File: config.mk
export PLATFORM = asap7
export DESIGN_NAME = debounce_bank
export DESIGN_NICKNAME = d
export VERILOG_FILES = /design/src/rtl/debounce_bank.sv
export SDC_FILE = /design/constraint.sdc
export NUM_CORES = 1
export LEC_CHECK = 0
export BUFFER_PORTS_ARGS = -buffer_cell BUFx2_ASAP7_75t_R
export CORE_AREA = 2.5 2.5 20.1 20.3
export CORNER = TC
export DETAILED_ROUTE_END_ITERATION = 7
export DIE_AREA = 0 0 22.6 22.8
export HOLD_SLACK_MARGIN = 6.0
export PLACE_DENSITY = 0.7
export SETUP_SLACK_MARGIN = 5.0
export SKIP_LAST_GASP = 1
export SLEW_MARGIN = 20
export SYNTH_ARGS = -nofsm -noshare
export SYNTH_HDL_FRONTEND = slang
export SYNTH_SLANG_ARGS = --single-unit
export TNS_END_PERCENT = 50
File: constraint.sdc
# times in ps, capacitances in fF
create_clock -name clk_in -period 610 [get_ports clk_in]
set_input_delay 91.5 -clock clk_in [delete_from_list [all_inputs] [get_ports clk_in]]
set_output_delay 91.5 -clock clk_in [all_outputs]
set_load 0.5 [all_outputs]
File: src/rtl/debounce_bank.sv
// debounce_bank: per-channel synchroniser, stable-count debounce, edge strobes and hold-to-repeat press strobe
module debounce_bank #(
  parameter int N_CH          = 5,
  parameter int SYNC_STAGES   = 2,
  parameter int STABLE_CYCLES = 1_000_000,
  parameter int REPEAT_DELAY  = 32_500_000,
  parameter int REPEAT_PERIOD = 6_500_000
) (
  input  logic            clk_in,
  input  logic            rst_in,
  input  logic [N_CH-1:0] noisy_in,
  input  logic [N_CH-1:0] repeat_en,
  output logic [N_CH-1:0] clean_out,
  output logic [N_CH-1:0] rise_out,
  output logic [N_CH-1:0] fall_out,
  output logic [N_CH-1:0] press_out
);
  localparam int CW   = $clog2(STABLE_CYCLES + 1);
  localparam int RMAX = REPEAT_DELAY > REPEAT_PERIOD ? REPEAT_DELAY : REPEAT_PERIOD;
  localparam int RW   = $clog2(RMAX + 1);
  typedef enum logic [1:0] {S_IDLE, S_WAIT, S_RPT} rpt_e;
  for (genvar g = 0; g < N_CH; g++) begin : g_ch
    logic [SYNC_STAGES-1:0] sync_q, sync_d;
    logic [CW-1:0] cnt_q, cnt_d;
    logic [RW-1:0] rcnt_q, rcnt_d;
    rpt_e st_q, st_d;
    logic clean_q, clean_d, rise_q, rise_d, fall_q, fall_d, press_q, press_d;
    logic s, done, stop, hit;
    // next-state for synchroniser, debounce counter, edge strobes and repeat timer
    always_comb begin
      sync_d  = {sync_q[SYNC_STAGES-2:0], noisy_in[g]};
      s       = sync_q[SYNC_STAGES-1];
      done    = (s != clean_q) && (cnt_q == CW'(STABLE_CYCLES - 1));
      cnt_d   = (s == clean_q || done) ? '0 : cnt_q + CW'(1);
      clean_d = done ? s : clean_q;
      rise_d  = done & s;
      fall_d  = done & ~s;
      stop    = fall_d | ~repeat_en[g];
      hit     = (st_q == S_WAIT && rcnt_q == RW'(REPEAT_DELAY - 1)) ||
                (st_q == S_RPT && rcnt_q == RW'(REPEAT_PERIOD - 1));
      st_d    = stop ? S_IDLE : st_q == S_IDLE ? (rise_d ? S_WAIT : S_IDLE) : hit ? S_RPT : st_q;
      rcnt_d  = (stop || st_q == S_IDLE || hit) ? '0 : rcnt_q + RW'(1);
      press_d = rise_d | (~stop & hit);
    end
    // state and registered outputs; reset wins over every update
    always_ff @(posedge clk_in) begin
      if (rst_in) begin
        sync_q  <= '0;
        cnt_q   <= '0;
        rcnt_q  <= '0;
        st_q    <= S_IDLE;
        clean_q <= 1'b0;
        rise_q  <= 1'b0;
        fall_q  <= 1'b0;
        press_q <= 1'b0;
      end else begin
        sync_q  <= sync_d;
        cnt_q   <= cnt_d;
        rcnt_q  <= rcnt_d;
        st_q    <= st_d;
        clean_q <= clean_d;
        rise_q  <= rise_d;
        fall_q  <= fall_d;
        press_q <= press_d;
      end
    end
    assign clean_out[g] = clean_q;
    assign rise_out[g]  = rise_q;
    assign fall_out[g]  = fall_q;
    assign press_out[g] = press_q;
  end
endmodule
# After elaboration in Yosys (flattened, before gate mapping)
# Cells that the tools add are included.
[totals]
latch_bits = 0
mem_bits_rw = 0
rom_bits = 0
n_memories = 0
in_bits = 12
reg_bits = 265
[classes]
n_eq_ne = 35
n_div = 0
multipliers = 0
reduce_logical = 60
n_shift = 0
add_sub_neg = 10
bitwise_logic = 40
muxes = 15
n_lt_le_gt_ge = 0
[ops]
columns = ["cell", "count"]
rows = [
  ["adder 25 x 1 -> 25 bit, second input constant", 5],
  ["== test 25 x 23 -> 1 bit, second input constant", 5],
  ["== test 25 bit, second input constant", 5],
  ["adder 20 x 1 -> 20 bit, second input constant", 5],
  ["== test 20 bit, second input constant", 5],
  ["OR reduction 2 bit", 15],
  ["logical OR 1 bit", 20],
  ["two-way mux 2 bit", 10],
  ["bitwise AND 1 bit", 15],
  ["logical AND 1 bit", 15],
  ["inverter 1 bit", 15],
  ["== test 2 x 1 -> 1 bit, second input constant", 5],
  ["== test 2 bit, second input constant", 5],
  ["zero test 2 bit", 5],
  ["OR 1 bit", 10],
  ["nonzero test 2 bit", 5],
  ["== test 1 bit", 5],
  ["two-way mux 1 bit", 5],
  ["!= test 1 bit", 5],
]

# Logic depth before layout (Yosys ltp)
# Gate-level depths: netlist of run 1.
[logic_depth]
ltp_word = 7
mapped_depth = 8
ltp_nobuf = 6

# Least setup slack after synthesis of run 1
# No wires, ideal clock.
[synth_path]
path_kind = "reg2reg"
startpoint = "register g_ch[0].rcnt_q[0]"
endpoint = "register g_ch[0].rcnt_q[23]"
stages_incl_launch_ff = 7
t_arrival_ps = 348.5
path_slack_ps = 244.3
path_buffers = 0
synth_period_minus_slack_ps = 365.7
cell_sequence = "DFFHQNx1 OR5x1 OR5x1 OR4x1 OR4x1 XOR2x2 AND2x2"
[synth_between]
elab_chain_len = 5
word_cells_on_any_way = 8
cone_classes = "add/sub: 1; eq/ne: 2; reduce/logical: 5"
[synth_lines]
columns = ["element", "line_no", "source"]
rows = [
  ["start: declaration", "25", "logic [RW-1:0] rcnt_q, rcnt_d;"],
  ["start signal: assignment", "59", "rcnt_q <= rcnt_d;"],
  ["branches (longest 5 deep; another with adder 25 x 1 -> 25 bit)", "-", ""],
]
# Parallel ways; which one is timed is not known.
# A chain may end at the register's enable or synchronous reset.

# Worst setup path after layout of run 1
[layout_path]
startpoint = "register g_ch[1].cnt_q[0]"
endpoint = "register g_ch[1].rcnt_q[19]"
[layout_between]
elab_chain_len = 7
[layout_lines]
columns = ["element", "line_no", "source"]
rows = [
  ["start: declaration", "24", "logic [CW-1:0] cnt_q, cnt_d;"],
  ["start signal: assignment", "58", "cnt_q <= cnt_d;"],
  ["== test 20 bit", "33", "done = (s != clean_q) && (cnt_q == CW'(STABLE_CYCLES - 1));"],
  ["logical AND 1 bit", "33", ""],
  ["bitwise AND 1 bit", "37", "fall_d = done & ~s;"],
  ["OR 1 bit", "38", "stop = fall_d | ~repeat_en[g];"],
  ["logical OR 1 bit (2 in a row)", "42", "rcnt_d = (stop || st_q == S_IDLE || hit) ? '0 : rcnt_q + RW'(1);"],
  ["OR reduction 2 bit (no line)", "-", ""],
  ["end signal: assignment", "59", ""],
  ["end: declaration", "25", ""],
]
# No other way between the ends.

==> results of run 1 <==
[how the worst max path moves through the flow]
| stage | startpoint | end | slack (ps) |
|---|---|---|---|
| final | g_ch[1].cnt_q[0]$_SDFF_PP0_ | g_ch[1].rcnt_q[19]$_SDFF_PP0_ | 183 |
| after global routing | g_ch[1].cnt_q[0]$_SDFF_PP0_ | g_ch[1].rcnt_q[19]$_SDFF_PP0_ | 168 |
| after CTS | g_ch[1].cnt_q[0]$_SDFF_PP0_ | g_ch[1].rcnt_q[19]$_SDFF_PP0_ | 183 |
| after detailed placement | rst_in | g_ch[0].rcnt_q[24]$_SDFF_PP0_ | 176 |
| after global placement | rst_in | g_ch[0].rcnt_q[24]$_SDFF_PP0_ | 178 |
| after floorplan | g_ch[0].rcnt_q[0]$_SDFF_PP0_ | g_ch[0].rcnt_q[23]$_SDFF_PP0_ | 244 |
[sequential cells by signal (all words and copies together) (netlist names)]
register,count
g_ch.st_q,10
g_ch.clean_q,5
g_ch.rise_q,5
g_ch.sync_q,10
g_ch.press_q,5
g_ch.cnt_q,100
g_ch.rcnt_q,125
g_ch.fall_q,5
[worst min-delay path: cells and delay by family]
| kind | cells | cell delay [ps] |
|---|---|---|
| buffers and inverters | 2 | 32 |
| AND/OR/NAND/NOR | 1 | 18 |
[cell families after synthesis]
| logic type | count (synthesis) |
|---|---|
| flops | 265 |
| xor+xnor | 52 |
| buf+inv | 137 |
| simple gates | 718 |
| compound gates | 77 |
[cell type report]
cell class | count | area share, %
clock buffer | 52 | 3.990
multi-input combinational | 847 | 46.58
sequential | 265 | 43.51
inverter | 86 | 2.118
tap | 130 | 2.135
timing repair buffer | 39 | 1.617
clock inverter | 1 | 0.04105
[Yosys cell counts]
cell type / instances
OAI21x1: 45
BUFx3: 4
XOR2x2: 33
AND4x1: 35
OR3x1: 96
NOR3x1: 4
AOI21x1: 3
AO21x1: 7
AND2x4: 1
OR5x1: 28
OR4x1: 47
AOI211x1: 2
AND3x2: 1
NOR2x1: 26
OA21x2: 6
AND5x1: 9
XNOR2x2: 19
NAND2x1: 150
BUFx2: 47
NAND3x1: 1
AO32x1: 2
AND3x1: 192
OAI22x1: 2
INVx1: 86
OA211x2: 10
DFFHQNx1: 265
OR2x2: 59
AND2x2: 69
[report_power, final]
part | internal (W) | switching (W) | leakage (nW) | total (W)
Combinational | 0.00000390 | 0.00000512 | 93.7 | 0.00000911
Clock | 0.000209 | 0.000173 | 9.13 | 0.000382
Sequential | 0.000517 | 0.00000128 | 58.0 | 0.000518
[per-layer routing]
layer | routed length [um] | vias up
M2 | 1126 | 5456
M1 | - | 4334
M6 | 0 | 0
M7 | 0 | -
M3 | 1109 | 319
M5 | 59 | 0
M4 | 153 | 51
[stage by stage]
step                      area (sq um)  hold WS, ps  setup WS, ps
after floorplan                  167.5        48.86         244.3
after global placement           170.0        49.03         177.6
after detailed placement         170.0        49.19         175.6
after CTS                        177.6        20.53         182.6
after global routing             177.6        17.10         168.2
final                            177.6        24.46         183.0
==> impl_metrics.env, run 1 <==
export IMPL_crit_path_max_incr_delay_ps=77
export IMPL_drive_above_1_share_pct=22.48
export IMPL_grtUsagem3_pct=10.65
export IMPL_synth_cell_types=28
export IMPL_multi_input_area_sq_um=82.73
export IMPL_synthAdderAreaFrac_pct=0
export IMPL_yosysSeqAreaShare_pct=46.12
export IMPL_clk_latency_ps=103
export IMPL_p_leak_nw=160.8
export IMPL_slew_violations=0
export IMPL_ys_ff_latch=265
export IMPL_cp_cell_sequence="OR5x1, OR5x1, OR5x1, OR3x1, AND4x1, OA211x2"
export IMPL_final_util_pct=57.66
export IMPL_crit_family="simple AND/OR/NAND/NOR gates"
export IMPL_cts_hold_buf=6
export IMPL_power_w=0.0009095
export IMPL_grt_use_m4_pct=1.483
export IMPL_yosys_area_share_simple_pct=39.11
export IMPL_die_w_um=22.60
export IMPL_cts_clk_slew_worst_paths_ps=16
export IMPL_drc_errors=0
export IMPL_max_freq_ghz=2.342
export IMPL_htree_levels=1
export IMPL_finalHoldViolations=0
export IMPL_syn2layout_area_growth_pct=5.996
export IMPL_drt_iter0_markers=238
export IMPL_hp_class="in -> reg"
export IMPL_layout_commonest_cell="DFFHQNx1"
export IMPL_grtUsagem2_pct=14.11
export IMPL_p_per_area_nw_per_um2=5121
export IMPL_place_hpwl_mm=1.691
export IMPL_r2r_start="g_ch[1].cnt_q[0]$_SDFF_PP0_"
export IMPL_crit_required_ps=704
export IMPL_finalClockSkew_ps=8.215
export IMPL_dr_pass1_iters=4
export IMPL_r2r_end="g_ch[1].rcnt_q[19]$_SDFF_PP0_"
export IMPL_cp_max_fo=25
export IMPL_netlist_area_sq_um=167.5
export IMPL_grt_pass1_wl_mm=4.174
export IMPL_worst_path_stages=6
export IMPL_crit_path_top_delay_cell="OA211x2"
export IMPL_worst_setup_path_end_kind="flop"
export IMPL_worstPathArrival_ps=521
export IMPL_clock_sinks=265
export IMPL_final_nets=1282
export IMPL_cts_root_buf="BUFx4"
export IMPL_diodes=0
export IMPL_gr_max_usage_layer="M2"
export IMPL_finalNonFillerCells=1420
export IMPL_gr_total_overflow=0
export IMPL_place_gp_congestion=0.5316
export IMPL_avgSynthCellArea_sq_um=0.1341
export IMPL_r2r_cells=6
export IMPL_cts_resized=0
export IMPL_synth_fp_nets=1261
export IMPL_synth_comb_area_leader="simple AND/OR/NAND/NOR gates"
export IMPL_critPathKind="reg -> reg"
export IMPL_clk_path_buf_depth=3
export IMPL_synth_compound_area_share_pct=5.291
export IMPL_rsz0062_at_grt="no"
export IMPL_port_buffer_count=31
export IMPL_path_common_cell="OR5x1"
export IMPL_start_kind="flop"
export IMPL_maxCapViolations=0
export IMPL_holdPathStages=3
export IMPL_ir_drop_mv=1.420
export IMPL_cts_setup_buffers=0
export IMPL_fin_crit_ps=427.0
export IMPL_run_status="completed"
export IMPL_hold_end="g_ch[2].sync_q[0]$_SDFF_PP0_"
export IMPL_start_util_pct=54.40
export IMPL_wirelength_mm=2.448
export IMPL_finalSetupTns_ps=0
export IMPL_wl_per_cell_um=1.724
export IMPL_critPathBufInv=0
export IMPL_cts_tree="built"
export IMPL_core_sq_um=308.0
export IMPL_yosysTopAreaCell="DFFHQNx1"
export IMPL_max_slew_margin_rel_pct=45.62
export IMPL_io_pins=32
export IMPL_grt_usage_pct=5.621
export IMPL_yosysWarnings=1
export IMPL_mostFrequentLayoutCells="DFFHQNx1 (265), AND3x1 (192), NAND2x1 (150)"
export IMPL_grt_pass1_vias=9539
export IMPL_worstHoldStart="noisy_in[2]"
export IMPL_ant_nets=0
export IMPL_dp_cells=1361
export IMPL_numCtsBuffers=31
export IMPL_worst_slew_pin_slew_ps=174.0
export IMPL_timing_final_crit_share_pct=70.01
export IMPL_seqCellArea_sq_um=77.27
export IMPL_num_vias=10160
export IMPL_die_h_um=22.80
export IMPL_reg2reg_slack_ps=183
export IMPL_rows=65
export IMPL_setup_viol=0
export IMPL_grt_start_max_net_pins=26
export IMPL_synthTopCellsByArea="DFFHQNx1 (46%), AND3x1 (10%), NAND2x1 (7.8%), OR3x1 (5.0%), AND2x2 (3.6%)"
export IMPL_yosys_area_top_type_share_pct=46.12
export IMPL_vias_per_cell=7.155
export IMPL_synthXorXnorAreaFrac_pct=4.978
export IMPL_fillers=1567
export IMPL_die_area_sq_um=515.3
export IMPL_syn_instance_count=1249
Power figures use the tool's default switching activity.
==> run 2: changes to the inputs <==
PLACE_DENSITY = 0.73   (was 0.7)
clock period = 380 ps   (was 610 ps; I/O delays follow)
==> impl_metrics.env, run 2 (synthesis results as in run 1) <==
export IMPL_crit_family="simple AND/OR/NAND/NOR gates"
export IMPL_slew_violations=0
export IMPL_die_w_um=22.60
export IMPL_cp_max_fo=17
export IMPL_core_sq_um=308.0
export IMPL_htree_levels=1
export IMPL_die_h_um=22.80
export IMPL_clk_path_buf_depth=3
export IMPL_finalHoldViolations=0
export IMPL_final_nets=1336
export IMPL_place_gp_congestion=0.5350
export IMPL_clock_sinks=265
export IMPL_rsz0062_at_grt="no"
export IMPL_crit_path_top_delay_cell="DFFHQNx1"
export IMPL_reg2reg_slack_ps=24
export IMPL_grt_start_max_net_pins=26
export IMPL_drive_above_1_share_pct=25.89
export IMPL_max_slew_margin_rel_pct=57.64
export IMPL_clk_latency_ps=104
export IMPL_timing_final_crit_share_pct=93.77
export IMPL_crit_required_ps=473
export IMPL_final_cell_area_sq_um=182.8
export IMPL_dr_pass1_iters=4
export IMPL_finalNonFillerCells=1478
export IMPL_reg_top3="g_ch.rcnt_q: 125 flops, g_ch.cnt_q: 100 flops"
export IMPL_grt_pass1_vias=9731
export IMPL_p_per_area_nw_per_um2=8185
export IMPL_rows=65
export IMPL_place_hpwl_mm=1.727
export IMPL_gr_total_overflow=0
export IMPL_wl_m2_mm=1.112
export IMPL_ir_drop_mv=2.733
export IMPL_dp_cells=1394
export IMPL_start_util_pct=54.40
export IMPL_fillers=1598
export IMPL_final_util_pct=59.37
export IMPL_grt_usage_pct=5.605
export IMPL_port_buffer_count=31
export IMPL_crit_path_max_incr_delay_ps=69
export IMPL_drc_errors=0
export IMPL_critPathKind="reg -> reg"
export IMPL_grt_pass1_wl_mm=4.190
export IMPL_cp_cell_sequence="OR4x1, OR5x1, OR5x1, AO21x1, AND4x1, BUFx6f, AND2x2"
export IMPL_hp_class="in -> reg"
export IMPL_io_pins=32
export IMPL_cts_setup_buffers=0
export IMPL_worstPathArrival_ps=449
export IMPL_top_register="g_ch.rcnt_q"
export IMPL_routed_top_layer="M5"
export IMPL_maxCapViolations=0
export IMPL_worst_slew_pin_slew_ps=135.6
export IMPL_diodes=0
export IMPL_wl_m3_mm=1.129
export IMPL_finalSetupTns_ps=0
export IMPL_seqCellArea_sq_um=77.27
export IMPL_holdPathStages=4
export IMPL_worst_path_stages=7
export IMPL_wl_per_cell_um=1.655
export IMPL_num_vias=10280
export IMPL_syn2layout_area_growth_pct=9.138
export IMPL_numCtsBuffers=31
export IMPL_cts_clk_slew_worst_paths_ps=17
export IMPL_wirelength_mm=2.446
export IMPL_max_freq_ghz=2.807
export IMPL_p_leak_nw=170.6
export IMPL_power_w=0.001497
export IMPL_drt_iter0_markers=301
export IMPL_start_kind="flop"
export IMPL_fin_crit_ps=356.3
export IMPL_setup_viol=0
export IMPL_largest_reg_flops=125
export IMPL_die_area_sq_um=515.3
export IMPL_finalClockSkew_ps=9.511
export IMPL_worst_setup_path_end_kind="flop"
export IMPL_multi_input_area_sq_um=82.74
export IMPL_wl_m4_um=145
export IMPL_cts_tree="built"
export IMPL_ant_nets=0
export IMPL_critPathBufInv=1
export IMPL_placed_area_sq_um=173.1
export IMPL_path_common_cell="OR5x1"
export IMPL_cts_root_buf="BUFx4"
export IMPL_run_status="completed"
export IMPL_vias_per_cell=6.955
export IMPL_r2r_cells=7
export IMPL_mostFrequentLayoutCells="DFFHQNx1 (265), AND3x1 (192), NAND2x1 (150)"
export IMPL_layout_commonest_cell="DFFHQNx1"
==> run 2: changes by cell type in the layout (fill, tap and decap cells not counted), sizes merged <==
cell,previous run,this run
BUF,91,147
INV,87,89
==> run 2: layer usage <==
metal  up-vias  track usage, %
M5           0           1.021
M2        5488           14.07
M4          47           1.422
M6           0               0
M3         299           10.71
M7           -               0
M1        4446               -
==> run 2: final timing paths <==
kind / start / end
setup reg to reg: g_ch[0].rcnt_q[11]$_SDFF_PP0_ / g_ch[0].rcnt_q[1]$_SDFF_PP0_
hold / removal: rst_in / g_ch[3].sync_q[1]$_SDFF_PP0_
hold reg to reg: g_ch[4].sync_q[0]$_SDFF_PP0_ / g_ch[4].sync_q[1]$_SDFF_PP0_
setup / recovery: g_ch[0].rcnt_q[11]$_SDFF_PP0_ / g_ch[0].rcnt_q[1]$_SDFF_PP0_
==> run 2: tightest hold or removal path: cells and delay by family <==
family / cells / cell delay (ps)
buffers and inverters: 3 / 59
and+or+nand+nor: 1 / 15
==> run 2: power by group <==
group	leakage, nW	total [W]	switching, W	internal (W)
Sequential	58.0	0.000832	0.00000182	0.000830
Clock	9.97	0.000646	0.000284	0.000362
Combinational	103	0.0000193	0.00000950	0.00000971
Total	171	0.00150	0.000295	0.00120
==> run 2: layout make-up <==
cell class / count / share of cell area (%)
clock buffer: 54 / 4.122
clock inverter: 3 / 0.1196
inverter: 86 / 2.057
multi-input combinational: 847 / 45.25
sequential: 265 / 42.26
tap: 130 / 2.073
timing repair buffer: 93 / 4.114
==> run 2: per-stage QoR <==
stage                     setup slack [ps]  hold WS, ps
final                                23.68        16.31
after global routing                 13.52        11.41
after CTS                            15.06        6.353
after detailed placement             26.23        49.15
after global placement               28.05        49.23
after floorplan                      14.29        48.86
==> run 2: what timing repair did <==
action	4_1_cts	5_1_grt
endpoints found under the hold margin	22	2
resized for setup	0	1
hold buffers	25	2
setup endpoints to repair	0	4
==> run 3: changes to the inputs <==
CTS_BUF_LIST = BUFx8_ASAP7_75t_R   (was unset)
==> impl_metrics.env, run 3 (synthesis results as in run 1) <==
export IMPL_run_status="completed"
export IMPL_num_vias=10210
export IMPL_grt_usage_pct=5.621
export IMPL_maxCapViolations=0
export IMPL_drive_above_1_share_pct=24.12
export IMPL_multi_input_area_sq_um=82.74
export IMPL_finalHoldViolations=0
export IMPL_syn2layout_area_growth_pct=8.406
export IMPL_reg_top3="g_ch.rcnt_q: 125 flops, g_ch.cnt_q: 100 flops"
export IMPL_timing_final_crit_share_pct=93.58
export IMPL_final_nets=1323
export IMPL_dp_cells=1394
export IMPL_worstPathArrival_ps=428
export IMPL_setup_viol=0
export IMPL_start_kind="flop"
export IMPL_r2r_start="g_ch[1].cnt_q[2]$_SDFF_PP0_"
export IMPL_port_buffer_count=31
export IMPL_finalNonFillerCells=1465
export IMPL_crit_required_ps=453
export IMPL_die_w_um=22.60
export IMPL_largest_reg_flops=125
export IMPL_layout_commonest_cell="DFFHQNx1"
export IMPL_pwr_share_comb_pct=1.2
export IMPL_holdWs_ps=11.60
export IMPL_gr_total_overflow=0
export IMPL_power_switching_w=0.0002958
export IMPL_finalClockSkew_ps=6.347
export IMPL_cp_max_fo=5
export IMPL_p_leak_nw=169.1
export IMPL_p_clk_share_pct=42.3
export IMPL_start_util_pct=54.40
export IMPL_cp_cell_sequence="OR5x1, BUFx3, OR5x1, OR5x1, OR3x1, XOR2x2, AND2x2"
export IMPL_worstHoldStart="repeat_en[0]"
export IMPL_ir_drop_mv=2.754
export IMPL_reg2reg_slack_ps=24
export IMPL_diodes=0
export IMPL_grt_start_max_net_pins=26
export IMPL_die_area_sq_um=515.3
export IMPL_cts_root_buf="BUFx8"
export IMPL_clk_latency_ps=85
export IMPL_swShare_pct=20.08
export IMPL_top_register="g_ch.rcnt_q"
export IMPL_rows=65
export IMPL_hold_end="g_ch[0].press_q$_SDFF_PP0_"
export IMPL_die_h_um=22.80
export IMPL_clk_path_buf_depth=3
export IMPL_cts_setup_buffers=0
export IMPL_p_int_w=0.001177
export IMPL_grt_pass1_wl_mm=4.185
export IMPL_finalSetupTns_ps=0
export IMPL_io_pins=32
export IMPL_grt_pass1_vias=9717
export IMPL_seq_power_share_pct=56.5
export IMPL_fin_crit_ps=355.6
export IMPL_place_gp_congestion=0.5350
export IMPL_max_freq_ghz=2.812
export IMPL_wl_per_cell_um=1.668
export IMPL_critPathKind="reg -> reg"
export IMPL_cts_tree="built"
export IMPL_slew_violations=0
export IMPL_numCtsBuffers=31
export IMPL_p_per_area_nw_per_um2=8112
export IMPL_final_cell_area_sq_um=181.6
export IMPL_mostFrequentLayoutCells="DFFHQNx1 (265), AND3x1 (192), NAND2x1 (150)"
export IMPL_ant_nets=0
export IMPL_seqCellArea_sq_um=77.27
export IMPL_r2r_cells=7
export IMPL_r2r_end="g_ch[1].cnt_q[19]$_SDFF_PP0_"
export IMPL_path_common_cell="OR5x1"
export IMPL_clock_sinks=265
export IMPL_crit_path_top_delay_cell="DFFHQNx1"
export IMPL_fillers=1623
export IMPL_holdPathStages=3
export IMPL_core_sq_um=308.0
export IMPL_final_util_pct=58.97
export IMPL_worst_setup_path_end_kind="flop"
export IMPL_crit_path_max_incr_delay_ps=61
export IMPL_hp_class="in -> reg"
export IMPL_rsz0062_at_grt="no"
export IMPL_max_slew_margin_rel_pct=57.42
export IMPL_worst_slew_pin_slew_ps=136.3
export IMPL_drt_iter0_markers=273
export IMPL_vias_per_cell=6.969
export IMPL_place_hpwl_mm=1.727
export IMPL_wirelength_mm=2.443
export IMPL_cts_clk_slew_worst_paths_ps=16
export IMPL_dr_pass1_iters=4
export IMPL_htree_levels=1
export IMPL_drc_errors=0
export IMPL_placed_area_sq_um=173.1
[run 3: cell types whose count changed in the layout (fill, tap and decap cells not counted)]
cell	delta
BUFx2	-27
INVx1	+14
BUFx8	+9
BUFx4f	-6
BUFx10	-3
BUFx4	-3
INVx2	+3
[run 3: critical path: cells and delay by family, from the launching register on]
kind	cells	cell delay [ps]
buf+inv	1	25
xor+xnor	1	35
simple gates	5	221
flops	1	61
[run 3: what timing repair did]
item | in CTS | in global routing
gates resized for setup | 0 | 1
hold buffers | 11 | 3
endpoints found under the hold margin | 7 | 3
setup endpoints to repair | 0 | 2
[run 3: how the worst max path moves through the flow]
stage                                             from                            end  slack (ps)
after floorplan           g_ch[0].rcnt_q[0]$_SDFF_PP0_  g_ch[0].rcnt_q[23]$_SDFF_PP0_          14
after global placement     g_ch[1].cnt_q[2]$_SDFF_PP0_   g_ch[1].cnt_q[19]$_SDFF_PP0_          28
after detailed placement   g_ch[1].cnt_q[2]$_SDFF_PP0_   g_ch[1].cnt_q[19]$_SDFF_PP0_          26
after CTS                  g_ch[1].cnt_q[2]$_SDFF_PP0_   g_ch[1].rcnt_q[1]$_SDFF_PP0_          16
after global routing       g_ch[1].cnt_q[2]$_SDFF_PP0_   g_ch[1].cnt_q[19]$_SDFF_PP0_          13
final                      g_ch[1].cnt_q[2]$_SDFF_PP0_   g_ch[1].cnt_q[19]$_SDFF_PP0_          24
[run 3: per-layer routing]
metal / share of wire [%] / wire [um] / GRT usage [%]
M5: 2.8 / 69 / 1.227
M6: 0 / 0 / 0
M4: 5.6 / 138 / 1.392
M3: 46 / 1121 / 10.74
M2: 46 / 1113 / 13.96
M7: 0 / 0 / 0
[run 3: cell type report]
type | count | area share (%)
Multi-Input combinational cell | 847 | 45.56
Sequential cell | 265 | 42.55
Timing Repair Buffer | 80 | 3.620
Clock buffer | 37 | 3.564
Tap cell | 130 | 2.087
Inverter | 86 | 2.071
Clock inverter | 20 | 0.5539
[run 3: stage by stage]
step                      total power [W]  setup WS [ps]
after global placement          0.0008737          28.05
after global routing             0.001511          12.97
after CTS                        0.001484          16.35
final                            0.001473          24.39
after floorplan                 0.0008693          14.29
after detailed placement        0.0008737          26.23
[run 3: power groups by stage]
stage,Combinational (W),Clock [W],Sequential [W]
global placement,0.0000150,0,0.000859
detailed placement,0.0000150,0,0.000859
floorplan,0.0000105,0,0.000859
finish,0.0000173,0.000624,0.000832
global route,0.0000183,0.000662,0.000831
CTS,0.0000169,0.000635,0.000832
